[src/rtl/hc194_seq.sv]
// Command sequencer driving an HC194 4-bit universal shift register.
// Accepts NOP/LOAD/shift/rotate commands and holds the '194 mode for the requested cycles.
module hc194_seq #(
    parameter int CNT_W = 4
) (
    input  logic             CP,
    input  logic             MR,
    input  logic             cmd_valid,
    output logic             cmd_ready,
    input  logic [2:0]       cmd_op,
    input  logic [0:3]       cmd_data,
    input  logic [CNT_W-1:0] cmd_cnt,
    input  logic             ser_in,
    output logic             ser_rd,
    input  logic [0:3]       Q_in,
    output logic [1:0]       S,
    output logic             DSR,
    output logic             DSL,
    output logic [0:3]       D,
    output logic             busy,
    output logic             done
);

    typedef enum logic [1:0] {ST_IDLE, ST_RUN, ST_DONE} state_t;

    localparam logic [2:0] OP_NOP  = 3'b000;
    localparam logic [2:0] OP_LOAD = 3'b001;
    localparam logic [2:0] OP_SHR  = 3'b010;
    localparam logic [2:0] OP_SHL  = 3'b011;
    localparam logic [2:0] OP_ROTR = 3'b100;
    localparam logic [2:0] OP_ROTL = 3'b101;

    localparam logic [1:0] S_HOLD  = 2'b00;
    localparam logic [1:0] S_RIGHT = 2'b01;
    localparam logic [1:0] S_LEFT  = 2'b10;
    localparam logic [1:0] S_LOAD  = 2'b11;

    localparam logic [CNT_W-1:0] CNT_ONE = {{(CNT_W-1){1'b0}}, 1'b1};

    state_t           state_q, state_d;
    logic [2:0]       op_q, op_d;
    logic [CNT_W-1:0] cnt_q, cnt_d;
    logic [1:0]       s_q, s_d;
    logic [0:3]       data_q, data_d;
    logic             busy_q, busy_d;
    logic             done_q, done_d;
    logic             ready_q, ready_d;

    always_comb begin
        state_d = state_q;
        op_d    = op_q;
        cnt_d   = cnt_q;
        s_d     = s_q;
        data_d  = data_q;
        busy_d  = busy_q;
        done_d  = done_q;
        ready_d = ready_q;
        case (state_q)
            ST_IDLE: begin
                if (cmd_valid && ready_q) begin
                    op_d    = cmd_op;
                    ready_d = 1'b0;
                    busy_d  = 1'b1;
                    // Zero-length work (NOP, illegal, cnt==0) skips RUN entirely.
                    state_d = ST_DONE;
                    done_d  = 1'b1;
                    case (cmd_op)
                        OP_LOAD: begin
                            state_d = ST_RUN;
                            done_d  = 1'b0;
                            cnt_d   = CNT_ONE;
                            s_d     = S_LOAD;
                            data_d  = cmd_data;
                        end
                        OP_SHR, OP_ROTR, OP_SHL, OP_ROTL: begin
                            if (cmd_cnt != '0) begin
                                state_d = ST_RUN;
                                done_d  = 1'b0;
                                cnt_d   = cmd_cnt;
                                s_d     = (cmd_op == OP_SHR || cmd_op == OP_ROTR) ? S_RIGHT : S_LEFT;
                            end
                        end
                        default: ;
                    endcase
                end
            end
            ST_RUN: begin
                cnt_d = cnt_q - 1'b1;
                if (cnt_q == CNT_ONE) begin
                    state_d = ST_DONE;
                    s_d     = S_HOLD;
                    done_d  = 1'b1;
                end
            end
            ST_DONE: begin
                state_d = ST_IDLE;
                done_d  = 1'b0;
                busy_d  = 1'b0;
                ready_d = 1'b1;
            end
            default: begin
                state_d = ST_IDLE;
                s_d     = S_HOLD;
                done_d  = 1'b0;
                busy_d  = 1'b0;
                ready_d = 1'b1;
            end
        endcase
    end

    always_ff @(posedge CP or negedge MR) begin
        if (!MR) begin
            state_q <= ST_IDLE;
            op_q    <= OP_NOP;
            cnt_q   <= '0;
            s_q     <= S_HOLD;
            data_q  <= 4'b0000;
            busy_q  <= 1'b0;
            done_q  <= 1'b0;
            ready_q <= 1'b1;
        end else begin
            state_q <= state_d;
            op_q    <= op_d;
            cnt_q   <= cnt_d;
            s_q     <= s_d;
            data_q  <= data_d;
            busy_q  <= busy_d;
            done_q  <= done_d;
            ready_q <= ready_d;
        end
    end

    logic run;
    assign run = (state_q == ST_RUN);

    // Rotates recirculate the bit falling off the far end of the '194.
    assign DSR    = run && ((op_q == OP_SHR) ? ser_in : (op_q == OP_ROTR) ? Q_in[3] : 1'b0);
    assign DSL    = run && ((op_q == OP_SHL) ? ser_in : (op_q == OP_ROTL) ? Q_in[0] : 1'b0);
    assign ser_rd = run && (op_q == OP_SHR || op_q == OP_SHL);

    assign S         = s_q;
    assign D         = data_q;
    assign busy      = busy_q;
    assign done      = done_q;
    assign cmd_ready = ready_q;

endmodule

[config.mk]
export PLATFORM = asap7
export DESIGN_NAME = hc194_seq
export DESIGN_NICKNAME = d
export VERILOG_FILES = /design/src/rtl/hc194_seq.sv
export SDC_FILE = /design/constraint.sdc
export NUM_CORES = 1
export LEC_CHECK = 0
export BUFFER_PORTS_ARGS = -buffer_cell BUFx4_ASAP7_75t_R
export CAP_MARGIN = 5
export CORE_MARGIN = 1
export CORE_UTILIZATION = 57
export CORNER = WC
export DETAILED_ROUTE_END_ITERATION = 6
export PLACE_DENSITY = 0.86
export SLEW_MARGIN = 25
export SYNTH_ARGS = -nofsm -noshare
export SYNTH_HDL_FRONTEND = slang
export SYNTH_SLANG_ARGS = --single-unit
[constraint.sdc]
# times in ps, capacitances in fF
create_clock -name CP -period 1030 [get_ports CP]
set_input_delay 51.5 -clock CP [delete_from_list [all_inputs] [get_ports CP]]
set_output_delay 51.5 -clock CP [all_outputs]
set_load 2 [all_outputs]
==> report_table.html <==
<table>
<tr><th>Metric</th><th>Value</th></tr>
<tr><th colspan="2">Final layout</th></tr>
<tr><td>Antenna Diode Count</td><td>0</td></tr>
<tr><td>Multi-input logic area</td><td>slightly above 7 µm²</td></tr>
<tr><td>Sequential Area</td><td>between 6 and 7 µm²</td></tr>
<tr><td>Fill cell count</td><td>128</td></tr>
<tr><td>Layout Cell Area excl Fill</td><td>~20 µm²</td></tr>
<tr><td>Fraction of final layout cells with drive strength greater than 1</td><td>31.2%</td></tr>
<tr><td>Area growth from synthesis to final layout</td><td>28.6%</td></tr>
<tr><td>Net count reported at finish</td><td>between 150 and 200</td></tr>
<tr><th colspan="2">STA</th></tr>
<tr><td>Time the final worst path needs with I/O delays and setup</td><td>~450 ps</td></tr>
<tr><td>Pin slew with the least headroom to its limit</td><td>about 140 ps</td></tr>
<tr><td>Final count of hold timing violations</td><td>0</td></tr>
<tr><td>RSZ-0062 raised after global routing</td><td>no</td></tr>
<tr><td>Clock Skews</td><td>between 5 and 6 ps</td></tr>
<tr><td>Sum Neg Setup Slack</td><td>0 ps</td></tr>
<tr><td>Hold Slack</td><td>9.56 ps</td></tr>
<tr><td>Share of the clock period used by the worst path</td><td>approximately 44%</td></tr>
<tr><td>Final-report max-slew violation count</td><td>0</td></tr>
<tr><td>Finish-stage setup viols</td><td>0</td></tr>
<tr><td>Worst slew slack as a fraction of its limit</td><td>55.1%</td></tr>
<tr><td>Maximum frequency from static timing analysis</td><td>2230 MHz</td></tr>
<tr><th colspan="2">Clock tree</th></tr>
<tr><td>Master cell of the clock root buffer</td><td>BUFx2_ASAP7_75t_R</td></tr>
<tr><td>Total number of clock tree sinks</td><td>17</td></tr>
<tr><td>Worst skew pair latency</td><td>approximately 65 ps</td></tr>
<tr><td>H-tree Lvls</td><td>1</td></tr>
<tr><td>Total CTS buffers</td><td>3</td></tr>
<tr><td>Clock tree from TritonCTS</td><td>built</td></tr>
<tr><td>CTS-repair resized insts</td><td>0</td></tr>
<tr><td>Total setup buffers inserted after CTS</td><td>0</td></tr>
<tr><td>Clock-pin slew on the worst setup and hold paths</td><td>approximately 45 ps</td></tr>
<tr><td>Max clock buf depth</td><td>2</td></tr>
<tr><th colspan="2">Routing</th></tr>
<tr><td>Wl on M2</td><td>slightly below 100 µm</td></tr>
<tr><td>ANT nets after route</td><td>0</td></tr>
<tr><td>M4 Routed Length</td><td>28 µm</td></tr>
<tr><td>Total DRC errors in the routed layout</td><td>0</td></tr>
<tr><td>Total length of routed M3 wires</td><td>around 140 µm</td></tr>
<tr><td>Total detailed-routing wirelength</td><td>284 µm</td></tr>
<tr><td>DRC violation total after the first TritonRoute iteration</td><td>33</td></tr>
<tr><td>Total vias in the final route</td><td>roughly 1200</td></tr>
<tr><td>Count of TritonRoute iterations in the first routing pass</td><td>2</td></tr>
<tr><td>Via count normalized by instance count</td><td>roughly 6.1</td></tr>
<tr><td>Routed WL per cell</td><td>between 1 and 1.5 µm</td></tr>
<tr><th colspan="2">Pwr</th></tr>
<tr><td>Switching power total</td><td>around 0.03 mW</td></tr>
<tr><td>Seq pwr share</td><td>between 30% and 40%</td></tr>
<tr><td>Switching Share</td><td>37.1%</td></tr>
<tr><td>Combinational Power Share</td><td>roughly 49%</td></tr>
<tr><td>Clock group share of total power</td><td>roughly an eighth</td></tr>
<tr><td>Power density over the cells</td><td>between 4000 and 5000 nW/µm²</td></tr>
<tr><td>Internal cell power</td><td>0.0520 mW</td></tr>
<tr><td>Static Leak</td><td>around 190 nW</td></tr>
<tr><td>Max VDD drop</td><td>2.22 mV</td></tr>
<tr><th colspan="2">GRT</th></tr>
<tr><td>First-pass GRT wire length</td><td>around 470 µm</td></tr>
<tr><td>Maximum number of pins on one net before global-route repair</td><td>18</td></tr>
<tr><td>Number of global-route vias before repair</td><td>approximately 1100</td></tr>
<tr><td>Residual overflow from global routing</td><td>0</td></tr>
<tr><td>Global router's overall resource usage</td><td>slightly above 7%</td></tr>
<tr><th colspan="2">Placed design</th></tr>
<tr><td>Final GP Congestion</td><td>0.494</td></tr>
<tr><td>Cell Area, Placed</td><td>~19 µm²</td></tr>
<tr><td>HPWL reported at the end of detailed placement</td><td>~220 µm</td></tr>
<tr><td>Number of input and output port buffers inserted</td><td>28</td></tr>
<tr><th colspan="2">Worst setup path</th></tr>
<tr><td>Buffering stage count on the worst path with inverters included</td><td>1</td></tr>
<tr><td>Largest fanout on the critical path</td><td>11</td></tr>
<tr><td>CP startpoint kind</td><td>flop</td></tr>
<tr><td>Critical Path End Type</td><td>output pin</td></tr>
<tr><td>Highest cell delay on the worst timing path</td><td>around 150 ps</td></tr>
<tr><td>CP Cell Sequence</td><td>AND2x2 -&gt; OA211x2 -&gt; BUFx4</td></tr>
<tr><td>WP data arrival</td><td>398 ps</td></tr>
<tr><td>CP Data Required Time</td><td>979 ps</td></tr>
<tr><td>Classification of the worst setup path</td><td>flop to output pin</td></tr>
<tr><td>Worst-path cell with the longest stage delay</td><td>DFFASRHQNx1_ASAP7_75t_R</td></tr>
<tr><td>Top cell family by delay on the critical path</td><td>flip-flops</td></tr>
<tr><th colspan="2">Floorplan</th></tr>
<tr><td>Vert. Die Dim</td><td>around 7 µm</td></tr>
<tr><td>Boundary pin count</td><td>31</td></tr>
<tr><td>Initial cell density of the core</td><td>between 60% and 70%</td></tr>
<tr><td>Die area</td><td>a little over 50 µm²</td></tr>
<tr><td>Number of placement rows</td><td>18</td></tr>
<tr><td>Placeable core area</td><td>~25 µm²</td></tr>
<tr><td>Die width</td><td>7.18 µm</td></tr>
<tr><th colspan="2">Synthesis</th></tr>
<tr><td>Basic-gate share of the synthesized area counting and, or, nand and nor cells</td><td>between 20% and 30%</td></tr>
<tr><td>Count of distinct cell types in the synthesized netlist</td><td>27</td></tr>
<tr><td>Mean instance size in the synthesized netlist</td><td>around 0.13 µm²</td></tr>
<tr><td>Xor-xnor portion of the synthesized cell area</td><td>under 10%</td></tr>
<tr><td>Number of standard cells after synthesis</td><td>about 120</td></tr>
<tr><td>Share of the synthesized area in compound gates (AO/OA/AOI/OAI)</td><td>between 20% and 30%</td></tr>
<tr><td>Share of synthesized area occupied by flip-flops and latches</td><td>42.2%</td></tr>
<tr><td>Yosys warning total</td><td>1</td></tr>
<tr><td>Combinational family with the most area after synthesis</td><td>simple AND/OR/NAND/NOR gates</td></tr>
<tr><td>Syn Std Cell Area</td><td>roughly 15 µm²</td></tr>
<tr><td>Flops &amp; latches, synth</td><td>17</td></tr>
<tr><td>Adder-cell share of the synthesized area</td><td>0%</td></tr>
<tr><th colspan="2">Run status</th></tr>
<tr><td>Result of the run</td><td>completed</td></tr>
<tr><th colspan="2">Min path</th></tr>
<tr><td>Type of the most critical hold path</td><td>primary input to asynchronous set/reset pin</td></tr>
<tr><th colspan="2">Flow run</th></tr>
<tr><td>Maxcap violations</td><td>0</td></tr>
</table>
==> cell usage after synthesis, drive strengths merged <==
cell type	instances	area share [%]
AND5	3	2.3
XOR2	1	1.1
NOR2	8	4.6
OA211	4	3.1
AND4	4	2.7
AND3	7	5.5
DFFASRHQN	17	42
AO22	2	1.7
BUF	8	4.9
AO32	2	1.5
TIEHI	1	0.29
INV	21	6.2
OR3	2	1.1
OA21	1	0.67
OR4	2	1.3
AOI21	3	2.3
AO21	15	8.6
NAND2	6	3.4
OAI21	3	2.3
AND2	4	2.7
OA22	1	0.96
OR2	1	0.57
==> layout by cell type, fill, tap and decap left out <==
cell and count:
OR4x1_ASAP7_75t_R 2, NAND2x1_ASAP7_75t_R 6, OR3x1_ASAP7_75t_R 2, TIEHIx1_ASAP7_75t_R 17, OAI21x1_ASAP7_75t_R 3, OA22x2_ASAP7_75t_R 1, AND3x1_ASAP7_75t_R 5, AO21x1_ASAP7_75t_R 15
XOR2x2_ASAP7_75t_R 1, OA21x2_ASAP7_75t_R 1, AO32x1_ASAP7_75t_R 2, BUFx2_ASAP7_75t_R 4, DFFASRHQNx1_ASAP7_75t_R 17, AND2x4_ASAP7_75t_R 1, AND5x1_ASAP7_75t_R 3, OA211x2_ASAP7_75t_R 4
BUFx10_ASAP7_75t_R 1, INVx1_ASAP7_75t_R 19, NOR2x1_ASAP7_75t_R 8, AND4x1_ASAP7_75t_R 4, AND2x2_ASAP7_75t_R 3, AO22x1_ASAP7_75t_R 2, BUFx4_ASAP7_75t_R 28, OR2x2_ASAP7_75t_R 1
AOI21x1_ASAP7_75t_R 3, INVx2_ASAP7_75t_R 2, AND3x4_ASAP7_75t_R 2
==> routing by layer <==
| layer | track usage (%) | vias up | part of all wire [%] |
|---|---|---|---|
| M1 | - | 454 | - |
| M3 | 14.2 | 75 | 50 |
| M4 | 2.56 | 21 | 9.9 |
| M7 | 0 | - | 0 |
| M5 | 3.30 | 0 | 6.0 |
| M6 | 0 | 0 | 0 |
| M2 | 15.1 | 631 | 34 |
==> metrics by stage <==
stage / power, mW / instances / utilization, % / setup slack [ps]
after global placement: 0.0718 / 188 / 76.7 / 627
after CTS: 0.0829 / 193 / 78.7 / 584
after global routing: 0.0859 / 193 / 78.7 / 574
final: 0.0830 / 193 / 78.7 / 581
after floorplan: 0.0649 / 132 / - / 672
after detailed placement: 0.0729 / 188 / 76.7 / 622
==> layout make-up <==
cell class | instances | area share (%)
multi-input combinational | 69 | 36.1
tap | 36 | 5.35
timing repair buffer | 29 | 14.9
sequential | 17 | 32.8
clock buffer | 4 | 2.15
tie | 17 | 3.79
inverter | 21 | 4.83
==> state kept, by name, indices dropped and copies added (netlist names) <==
name / cells
op_q: 3
busy: 1
S: 2
cmd_ready: 1
cnt_q: 4
D: 4
state_q: 2
==> repair_timing <==
action	4_1_cts	5_1_grt
endpoints found under the setup margin	0	0
hold buffers	1	0
hold endpoints to repair	17	0
==> power groups by stage <==
| stage | sequential, mW | combinational, mW | clock (mW) |
|---|---|---|---|
| after floorplan | 0.0302 | 0.0347 | 0 |
| after CTS | 0.0324 | 0.0402 | 0.0103 |
| after global placement | 0.0325 | 0.0393 | 0 |
| after global routing | 0.0331 | 0.0420 | 0.0108 |
| final | 0.0325 | 0.0402 | 0.0102 |
| after detailed placement | 0.0328 | 0.0401 | 0 |
==> path summary, 6_finish.rpt <==
check	end	cells past startpoint	startpoint	slack (ps)
min in group CP	D[0]	2	cmd_data[0]	21
setup reg to reg	D[1]	3	state_q[1]	611
hold / removal	op_q[2]	2	MR	10
setup / recovery	DSL	3	state_q[1]	581
max in group asynchronous	cmd_ready	2	MR	974
hold reg to reg	cmd_ready	1	cmd_ready	94
==> kinds of logic (layout without fill, tap and decap cells) <==
group,count (synthesis),in the layout
AND/OR/NAND/NOR,37,37
AO/OA/AOI/OAI,31,31
buffers and inverters,29,54
flip-flops,17,17
other,1,17
XOR/XNOR,1,1
(Power assumes the default switching activity.)
